==> src/rtl/sv32_tlb_pkg.sv <==
// Shared Sv32 types and TLB sizing defaults for the ITLB/DTLB instances.
// The index and tag widths below apply to the default sizing only.
package sv32_tlb_pkg;

  localparam int VPN_WIDTH  = 20;
  localparam int VPN1_WIDTH = 10;
  localparam int VPN0_WIDTH = 10;
  localparam int ASID_WIDTH = 9;
  localparam int PPN_WIDTH  = 22;

  localparam int TLB_ENTRIES_4K = 32;
  localparam int TLB_ASSOC_4K   = 2;
  localparam int TLB_ENTRIES_4M = 8;
  localparam int TLB_ASSOC_4M   = 2;

  localparam int TLB_SETS_4K = TLB_ENTRIES_4K / TLB_ASSOC_4K;
  localparam int TLB_SETS_4M = TLB_ENTRIES_4M / TLB_ASSOC_4M;
  localparam int TLB_IDX_4K  = $clog2(TLB_SETS_4K);
  localparam int TLB_IDX_4M  = $clog2(TLB_SETS_4M);
  localparam int TLB_TAG_4K  = VPN_WIDTH - TLB_IDX_4K;
  localparam int TLB_TAG_4M  = VPN1_WIDTH - TLB_IDX_4M;

  typedef struct packed {
    logic [PPN_WIDTH-1:0] ppn;
    logic [1:0]           rsw;
    logic                 d;
    logic                 a;
    logic                 g;
    logic                 u;
    logic                 x;
    logic                 w;
    logic                 r;
    logic                 v;
  } pte_t;

  typedef enum logic {
    ST_IDLE  = 1'b0,
    ST_FLUSH = 1'b1
  } tlb_state_e;

endpackage

==> src/rtl/sv32_tlb_way_array.sv <==
// One set-associative TLB array: entry flops, lookup match, fill way choice
// with per-set round-robin replacement, and a per-set invalidate port.
module sv32_tlb_way_array
  import sv32_tlb_pkg::*;
#(
  parameter int NUM_SETS  = 16,
  parameter int ASSOC     = 2,
  parameter int TAG_WIDTH = 16,
  localparam int IDX_W    = (NUM_SETS > 1) ? $clog2(NUM_SETS) : 1
) (
  input  logic                  i_clk,
  input  logic                  i_rst_n,
  input  logic [IDX_W-1:0]      i_lk_idx,
  input  logic [TAG_WIDTH-1:0]  i_lk_tag,
  input  logic [ASID_WIDTH-1:0] i_lk_asid,
  output logic                  o_lk_hit,
  output pte_t                  o_lk_pte,
  input  logic                  i_fill_en,
  input  logic [IDX_W-1:0]      i_fill_idx,
  input  logic [TAG_WIDTH-1:0]  i_fill_tag,
  input  logic [ASID_WIDTH-1:0] i_fill_asid,
  input  pte_t                  i_fill_pte,
  input  logic                  i_inv_en,
  input  logic [IDX_W-1:0]      i_inv_idx,
  input  logic                  i_inv_vpn_en,
  input  logic [TAG_WIDTH-1:0]  i_inv_tag,
  input  logic                  i_inv_asid_en,
  input  logic [ASID_WIDTH-1:0] i_inv_asid
);

  localparam int RR_W = (ASSOC > 1) ? $clog2(ASSOC) : 1;

  logic                  r_valid [NUM_SETS][ASSOC];
  logic [TAG_WIDTH-1:0]  r_tag   [NUM_SETS][ASSOC];
  logic [ASID_WIDTH-1:0] r_asid  [NUM_SETS][ASSOC];
  pte_t                  r_pte   [NUM_SETS][ASSOC];
  logic [RR_W-1:0]       r_rr    [NUM_SETS];

  logic            w_has_match;
  logic [RR_W-1:0] w_match_way;
  logic            w_has_inv;
  logic [RR_W-1:0] w_inv_way;
  logic [RR_W-1:0] w_fill_way;
  logic            w_use_rr;

  always_comb begin
    o_lk_hit = 1'b0;
    o_lk_pte = '0;
    for (int w = 0; w < ASSOC; w++) begin
      if (r_valid[i_lk_idx][w] && (r_tag[i_lk_idx][w] == i_lk_tag) &&
          (r_pte[i_lk_idx][w].g || (r_asid[i_lk_idx][w] == i_lk_asid))) begin
        o_lk_hit = 1'b1;
        o_lk_pte = r_pte[i_lk_idx][w];
      end
    end
  end

  // Descending scan so the lowest-index candidate is the one left standing.
  always_comb begin
    w_has_match = 1'b0;
    w_match_way = '0;
    w_has_inv   = 1'b0;
    w_inv_way   = '0;
    for (int w = ASSOC - 1; w >= 0; w--) begin
      if (r_valid[i_fill_idx][w] && (r_tag[i_fill_idx][w] == i_fill_tag) &&
          (r_asid[i_fill_idx][w] == i_fill_asid)) begin
        w_has_match = 1'b1;
        w_match_way = RR_W'(w);
      end
      if (!r_valid[i_fill_idx][w]) begin
        w_has_inv = 1'b1;
        w_inv_way = RR_W'(w);
      end
    end
    w_use_rr   = !w_has_match && !w_has_inv;
    w_fill_way = w_has_match ? w_match_way :
                 w_has_inv   ? w_inv_way   : r_rr[i_fill_idx];
  end

  always_ff @(posedge i_clk) begin
    if (!i_rst_n) begin
      for (int s = 0; s < NUM_SETS; s++) begin
        r_rr[s] <= '0;
        for (int w = 0; w < ASSOC; w++) begin
          r_valid[s][w] <= 1'b0;
        end
      end
    end else begin
      if (i_fill_en) begin
        r_valid[i_fill_idx][w_fill_way] <= 1'b1;
        r_tag[i_fill_idx][w_fill_way]   <= i_fill_tag;
        r_asid[i_fill_idx][w_fill_way]  <= i_fill_asid;
        r_pte[i_fill_idx][w_fill_way]   <= i_fill_pte;
        if (w_use_rr) begin
          r_rr[i_fill_idx] <= (r_rr[i_fill_idx] == RR_W'(ASSOC - 1)) ? '0
                              : r_rr[i_fill_idx] + RR_W'(1);
        end
      end
      if (i_inv_en) begin
        for (int w = 0; w < ASSOC; w++) begin
          if ((!i_inv_vpn_en || (r_tag[i_inv_idx][w] == i_inv_tag)) &&
              (!i_inv_asid_en || ((r_asid[i_inv_idx][w] == i_inv_asid) &&
                                  !r_pte[i_inv_idx][w].g))) begin
            r_valid[i_inv_idx][w] <= 1'b0;
          end
        end
      end
    end
  end

endmodule

==> src/rtl/sv32_tlb.sv <==
// Sv32 TLB top: 4KB and 4MB arrays, registered lookup response, and the
// set-walking SFENCE.VMA flush FSM.
module sv32_tlb
  import sv32_tlb_pkg::*;
#(
  parameter int ENTRIES_4K = TLB_ENTRIES_4K,
  parameter int ASSOC_4K   = TLB_ASSOC_4K,
  parameter int ENTRIES_4M = TLB_ENTRIES_4M,
  parameter int ASSOC_4M   = TLB_ASSOC_4M
) (
  input  logic                  CLK,
  input  logic                  nRST,
  input  logic                  req_valid,
  output logic                  req_ready,
  input  logic [VPN_WIDTH-1:0]  req_vpn,
  input  logic [ASID_WIDTH-1:0] req_asid,
  output logic                  resp_valid,
  output logic                  resp_hit,
  output pte_t                  resp_pte,
  output logic                  resp_superpage,
  input  logic                  fill_valid,
  output logic                  fill_ready,
  input  logic [VPN_WIDTH-1:0]  fill_vpn,
  input  logic [ASID_WIDTH-1:0] fill_asid,
  input  pte_t                  fill_pte,
  input  logic                  fill_superpage,
  input  logic                  sfence_valid,
  output logic                  sfence_ready,
  input  logic                  sfence_vpn_en,
  input  logic [VPN_WIDTH-1:0]  sfence_vpn,
  input  logic                  sfence_asid_en,
  input  logic [ASID_WIDTH-1:0] sfence_asid,
  output logic                  sfence_done,
  output tlb_state_e            dbg_state
);

  localparam int NUM_SETS_4K = ENTRIES_4K / ASSOC_4K;
  localparam int NUM_SETS_4M = ENTRIES_4M / ASSOC_4M;
  localparam int IDX4K       = $clog2(NUM_SETS_4K);
  localparam int IDX4M       = $clog2(NUM_SETS_4M);
  localparam int TAG4K       = VPN_WIDTH - IDX4K;
  localparam int TAG4M       = VPN1_WIDTH - IDX4M;
  localparam int FLUSH_SETS  = (NUM_SETS_4K > NUM_SETS_4M) ? NUM_SETS_4K : NUM_SETS_4M;
  localparam int CNT_W       = (FLUSH_SETS > 1) ? $clog2(FLUSH_SETS) : 1;
  localparam logic [CNT_W-1:0] CNT_LAST = CNT_W'(FLUSH_SETS - 1);
  localparam bit DONE_ON_ENTRY = (FLUSH_SETS == 1);

  tlb_state_e            r_state;
  logic [CNT_W-1:0]      r_cnt;
  logic                  r_sf_vpn_en;
  logic [VPN_WIDTH-1:0]  r_sf_vpn;
  logic                  r_sf_asid_en;
  logic [ASID_WIDTH-1:0] r_sf_asid;

  logic w_req_acc;
  logic w_fill_acc;
  logic w_hit4k;
  logic w_hit4m;
  pte_t w_pte4k;
  pte_t w_pte4m;
  logic w_inv4k;
  logic w_inv4m;

  // Handshakes: a transfer happens on a rising edge where valid && ready;
  // valid is never qualified by ready, and a dropped fill is simply lost.
  assign req_ready    = (r_state == ST_IDLE);
  assign sfence_ready = (r_state == ST_IDLE);
  assign fill_ready   = (r_state == ST_IDLE) && !sfence_valid;
  assign dbg_state    = r_state;
  assign w_req_acc    = req_valid && req_ready;
  assign w_fill_acc   = fill_valid && fill_ready;

  // A vpn-specific flush only touches the set the address indexes.
  assign w_inv4k = (r_state == ST_FLUSH) && (int'(r_cnt) < NUM_SETS_4K) &&
                   (!r_sf_vpn_en || (r_sf_vpn[IDX4K-1:0] == r_cnt[IDX4K-1:0]));
  assign w_inv4m = (r_state == ST_FLUSH) && (int'(r_cnt) < NUM_SETS_4M) &&
                   (!r_sf_vpn_en ||
                    (r_sf_vpn[VPN0_WIDTH +: IDX4M] == r_cnt[IDX4M-1:0]));

  sv32_tlb_way_array #(
    .NUM_SETS (NUM_SETS_4K),
    .ASSOC    (ASSOC_4K),
    .TAG_WIDTH(TAG4K)
  ) u_arr_4k (
    .i_clk        (CLK),
    .i_rst_n      (nRST),
    .i_lk_idx     (req_vpn[IDX4K-1:0]),
    .i_lk_tag     (req_vpn[VPN_WIDTH-1:IDX4K]),
    .i_lk_asid    (req_asid),
    .o_lk_hit     (w_hit4k),
    .o_lk_pte     (w_pte4k),
    .i_fill_en    (w_fill_acc && !fill_superpage),
    .i_fill_idx   (fill_vpn[IDX4K-1:0]),
    .i_fill_tag   (fill_vpn[VPN_WIDTH-1:IDX4K]),
    .i_fill_asid  (fill_asid),
    .i_fill_pte   (fill_pte),
    .i_inv_en     (w_inv4k),
    .i_inv_idx    (r_cnt[IDX4K-1:0]),
    .i_inv_vpn_en (r_sf_vpn_en),
    .i_inv_tag    (r_sf_vpn[VPN_WIDTH-1:IDX4K]),
    .i_inv_asid_en(r_sf_asid_en),
    .i_inv_asid   (r_sf_asid)
  );

  sv32_tlb_way_array #(
    .NUM_SETS (NUM_SETS_4M),
    .ASSOC    (ASSOC_4M),
    .TAG_WIDTH(TAG4M)
  ) u_arr_4m (
    .i_clk        (CLK),
    .i_rst_n      (nRST),
    .i_lk_idx     (req_vpn[VPN0_WIDTH +: IDX4M]),
    .i_lk_tag     (req_vpn[VPN_WIDTH-1:VPN0_WIDTH+IDX4M]),
    .i_lk_asid    (req_asid),
    .o_lk_hit     (w_hit4m),
    .o_lk_pte     (w_pte4m),
    .i_fill_en    (w_fill_acc && fill_superpage),
    .i_fill_idx   (fill_vpn[VPN0_WIDTH +: IDX4M]),
    .i_fill_tag   (fill_vpn[VPN_WIDTH-1:VPN0_WIDTH+IDX4M]),
    .i_fill_asid  (fill_asid),
    .i_fill_pte   (fill_pte),
    .i_inv_en     (w_inv4m),
    .i_inv_idx    (r_cnt[IDX4M-1:0]),
    .i_inv_vpn_en (r_sf_vpn_en),
    .i_inv_tag    (r_sf_vpn[VPN_WIDTH-1:VPN0_WIDTH+IDX4M]),
    .i_inv_asid_en(r_sf_asid_en),
    .i_inv_asid   (r_sf_asid)
  );

  // sfence_done is registered one cycle early so it lands on the last FLUSH cycle.
  always_ff @(posedge CLK) begin
    if (!nRST) begin
      r_state        <= ST_IDLE;
      r_cnt          <= '0;
      r_sf_vpn_en    <= 1'b0;
      r_sf_vpn       <= '0;
      r_sf_asid_en   <= 1'b0;
      r_sf_asid      <= '0;
      resp_valid     <= 1'b0;
      resp_hit       <= 1'b0;
      resp_pte       <= '0;
      resp_superpage <= 1'b0;
      sfence_done    <= 1'b0;
    end else begin
      resp_valid  <= w_req_acc;
      sfence_done <= 1'b0;
      if (w_req_acc) begin
        resp_hit       <= w_hit4k || w_hit4m;
        resp_pte       <= w_hit4k ? w_pte4k : w_pte4m;
        resp_superpage <= !w_hit4k && w_hit4m;
      end
      case (r_state)
        ST_IDLE: begin
          if (sfence_valid) begin
            r_state      <= ST_FLUSH;
            r_cnt        <= '0;
            r_sf_vpn_en  <= sfence_vpn_en;
            r_sf_vpn     <= sfence_vpn;
            r_sf_asid_en <= sfence_asid_en;
            r_sf_asid    <= sfence_asid;
            sfence_done  <= DONE_ON_ENTRY;
          end
        end
        ST_FLUSH: begin
          if (r_cnt == CNT_LAST) begin
            r_state <= ST_IDLE;
            r_cnt   <= '0;
          end else begin
            r_cnt       <= r_cnt + CNT_W'(1);
            sfence_done <= ((r_cnt + CNT_W'(1)) == CNT_LAST);
          end
        end
        default: r_state <= ST_IDLE;
      endcase
    end
  end

endmodule
==> config.mk <==
export PLATFORM = ihp-sg13g2
export DESIGN_NAME = sv32_tlb
export DESIGN_NICKNAME = d
export VERILOG_FILES = /design/src/rtl/sv32_tlb_pkg.sv /design/src/rtl/sv32_tlb_way_array.sv /design/src/rtl/sv32_tlb.sv
export SDC_FILE = /design/constraint.sdc
export NUM_CORES = 2
export LEC_CHECK = 0
export BUFFER_PORTS_ARGS = -buffer_cell sg13g2_buf_4
export CAP_MARGIN = 40
export CORE_MARGIN = 20
export CORE_UTILIZATION = 60
export CTS_CLUSTER_DIAMETER = 40
export DETAILED_ROUTE_END_ITERATION = 8
export HOLD_SLACK_MARGIN = 0.1
export PLACE_DENSITY = 0.83
export SKIP_LAST_GASP = 1
export SYNTH_ARGS = -nofsm -noshare
export SYNTH_HDL_FRONTEND = slang
export SYNTH_SLANG_ARGS = --single-unit
export TNS_END_PERCENT = 1
==> constraint.sdc <==
create_clock -name CLK -period 3.83 [get_ports CLK]
set_input_delay 0.766 -clock CLK [delete_from_list [all_inputs] [get_ports CLK]]
set_output_delay 0.766 -clock CLK [all_outputs]
set_load 0.01 [all_outputs]
==> flow_metrics.tcl <==
set metrics [dict create \
    status "finished with violations" \
    failed_checks "fanout limit, setup timing" \
    slew_violations 0 \
    cts_max_level 6 \
    hpwl_mm 451.2 \
    grt_use_metal3 0.2556 \
    rsz0062_at_grt "true" \
    cts.clk_slew.worst_paths_ps 20 \
    min_from "u_arr_4m.r_rr[3]" \
    setup_viol 655 \
    required_ps 4180 \
    syn_area_per_cell_um2 23.95 \
    cts-buffers-inserted 504 \
    min_path_cells 2 \
    numPortBuffers 166 \
    syn-cell-area_mm2 0.2424 \
    final_nets 12930 \
    drive_gt1_frac 0.1311 \
    r2r_cells 15 \
    grt_use_metal2 0.4132 \
    synth_ff_type "dfrbpq_1" \
    grt_overflow 0 \
    ios 167 \
    crit_fanout 8 \
    die_w_um 675.7 \
    cts_sinks 2352 \
    yosys.cell_types.count 39 \
    avgRoutedWirePerCell_um 48.09 \
    register_area_mm2 0.1152 \
    via_count 96770 \
    wirelength_mm 632.1 \
    grt_first_pass_wirelength_mm 883.9 \
    final_hold_viol_count 0 \
    ir_worst_vdd_mv 33.62 \
    final_core_util 0.7254 \
    setup_ws_ps -172.1 \
    antenna_found_initial 7 \
    max_freq_mhz 249.9 \
    endpoint_kind "flip-flop" \
    drv_fanout 1 \
    worst_slew_pin_slew_ps 1153 \
    nWellTaps 0 \
    top_usage_layer "Metal2" \
    yosysWarnings 1 \
    clock_path_buffers 4 \
    rr_endpoint "u_arr_4k.r_valid[10][0]" \
    clockRootBuffer "buf_16" \
    dr.pass1.iters 7 \
    p_leak_nw 9695 \
    worstSetupStartpointType "input pin" \
    clock_latency_ps 490 \
    r2r_slack_ps 230 \
    die_y_um 675.7 \
    fin_crit_sh 1.045 \
    skew_ps 27.21 \
    avgViaCountPerCell 7.361 \
    hold_end "u_arr_4m.r_rr[3]" \
    multi_input_area_mm2 0.1047 \
    core-area_mm2 0.4009 \
    grt_use_metal4 0.03291 \
    finalSetupTns_ps -29090 \
    postSynthCellCount 10120 \
    drc 0 \
    seq_area_frac_synth 0.4753 \
    grt_max_degree 17 \
    cts_tree "built" \
    hold_ws_ps 306.6 \
    synth_seq_cells 2352 \
    hold_path_class "flip-flop to flip-flop" \
    max_slew_margin 0.5402 \
    rows 167 \
    grt_use_total 0.1715 \
    ant_nets 0 \
    arrival_ps 4350 \
    place_congestion 0.5757 \
    cap_violations 0 \
    criticalPathCategory "input pin to flip-flop" \
    start_util 0.6048 \
    cellPowerDensity_mw_per_mm2 253.7 \
    grt_pass1_vias 94440 \
    fill_cells 14060 \
    area_growth_pct 19.94 \
    drt-initial-drc-count 9172 \
    die-area_mm2 0.4565 \
    fin_crit_ps 4002 \
]
layout make-up:
cell class                      count  area share
Clock inverter                    202    0.005260
Timing Repair Buffer             1876     0.08379
Clock buffer                      639     0.09429
Multi-Input combinational cell   5638      0.3601
Sequential cell                  2352      0.3963
Antenna cell                        4  0.00007488
Inverter                           82    0.001547
Tie cell                         2352     0.05870
stage by stage:
step                      setup WS, ps  instances  area, um2  total power, mW
after detailed placement        -782.2      12300     261800            40.49
final                           -172.1      13150     290800            73.78
after global routing            -7.192      13140     290800            74.78
after CTS                        37.94      13140     290700            73.26
after global placement          -358.6      12300     261700            40.31
after floorplan                  815.8      12480     259500            39.32
power breakdown:
part | switching [mW] | internal, mW | total (mW)
Combinational | 2.29 | 2.58 | 4.86
Clock | 10.0 | 23.1 | 33.2
Sequential | 0.761 | 35.0 | 35.7
critical path: stages:
cell,delay [ps]
buf_4,140
buf_16,120
buf_8,110
buf_8,90
buf_2,160
buf_4,170
buf_8,90
mux4_1,130
mux2_2,200
a21oi_1,140
a22oi_1,120
or4_1,230
nor4_2,150
nand4_1,400
buf_4,180
a221oi_1,150
buf_2,170
buf_8,100
and2_1,150
buf_8,160
buf_1,180
mux2_1,220
repair_timing:
action	4_1_cts	5_1_grt
hold buffers	0	0
setup buffers	0	1
pin swaps	1	1
gates resized for setup	2	8
endpoints found under the setup margin	48	468
cell usage in the layout (no fill, tap or decap), types with 6 or more instances in the layout:
cell type	n
inv_2	80
nor4_1	24
mux2_1	2247
a21o_1	18
and2_1	55
a22oi_1	95
buf_8	325
nor3_2	6
and3_1	9
or2_1	23
nand3b_1	8
buf_16	668
or4_1	8
nand3_1	115
xnor2_1	185
a221oi_1	24
buf_2	259
inv_4	53
buf_4	317
a21oi_1	158
nor3_1	43
nand2b_1	138
or3_1	10
nor2b_1	73
dfrbpq_1	2351
xor2_1	59
mux4_1	1110
inv_1	151
tiehi	2352
o21ai_1	502
nor2_1	113
nand4_1	56
buf_1	946
nand2_1	540
per-layer routing:
layer	wire length [um]	up-vias
Metal4	65510	243
Metal5	2650	-
Metal2	303400	47840
Metal1	-	42490
Metal3	260600	6186
cells in the mapped netlist (all sizes together), types with 76 or more instances:
cell	n	area share
nand2	541	0.016
nand3	115	0.0043
a21oi	158	0.0059
o21ai	502	0.019
buf	2051	0.091
inv	82	0.0019
nor2b	76	0.0029
mux2	2248	0.17
nand2b	140	0.0053
nor2	117	0.0036
a22oi	95	0.0043
mux4	1110	0.17
dfrbpq	2352	0.48
xnor2	185	0.011
sequential cells by signal (all words and copies together), names as in the netlist, 4 cells and up, named ones only:
name and cells:
r_sf_vpn 20, u_arr_4m.r_pte 256, u_arr_4m.r_tag 64, u_arr_4k.r_tag 512, u_arr_4k.r_asid 288, resp_pte 32
r_sf_asid 9, u_arr_4m.r_rr 4, u_arr_4k.r_pte 1024, u_arr_4m.r_valid 8, u_arr_4k.r_valid 32, r_cnt 4
u_arr_4m.r_asid 72, u_arr_4k.r_rr 16
worst max-delay path by stage:
stage / from / end / slack [ps] / cells after the start
2_1_floorplan: fill_vpn[3] / u_arr_4k.r_pte[6][33] / 820 / 19
3_3_place_gp: fill_vpn[1] / u_arr_4k.r_pte[1][18] / -360 / 21
3_5_place_dp: fill_vpn[1] / u_arr_4k.r_tag[12][30] / -780 / 23
4_1_cts: fill_vpn[1] / u_arr_4k.r_pte[1][5] / 40 / 22
5_1_grt: fill_vpn[1] / u_arr_4k.r_tag[2][4] / -7 / 25
6_report: fill_vpn[1] / u_arr_4k.r_pte[5][5] / -170 / 22
kinds of logic after synthesis:
family / count (synthesis) / share of synthesized area
AND/OR/NAND/NOR: 1239 / 0.04317
AO/OA/AOI/OAI: 797 / 0.03133
flip-flops: 2352 / 0.4753
multiplexers: 3358 / 0.3427
other: 1 / 0.00002994
buffers and inverters: 2133 / 0.09287
XOR/XNOR: 244 / 0.01461
No activity file was read; power rests on OpenSTA's default activity.
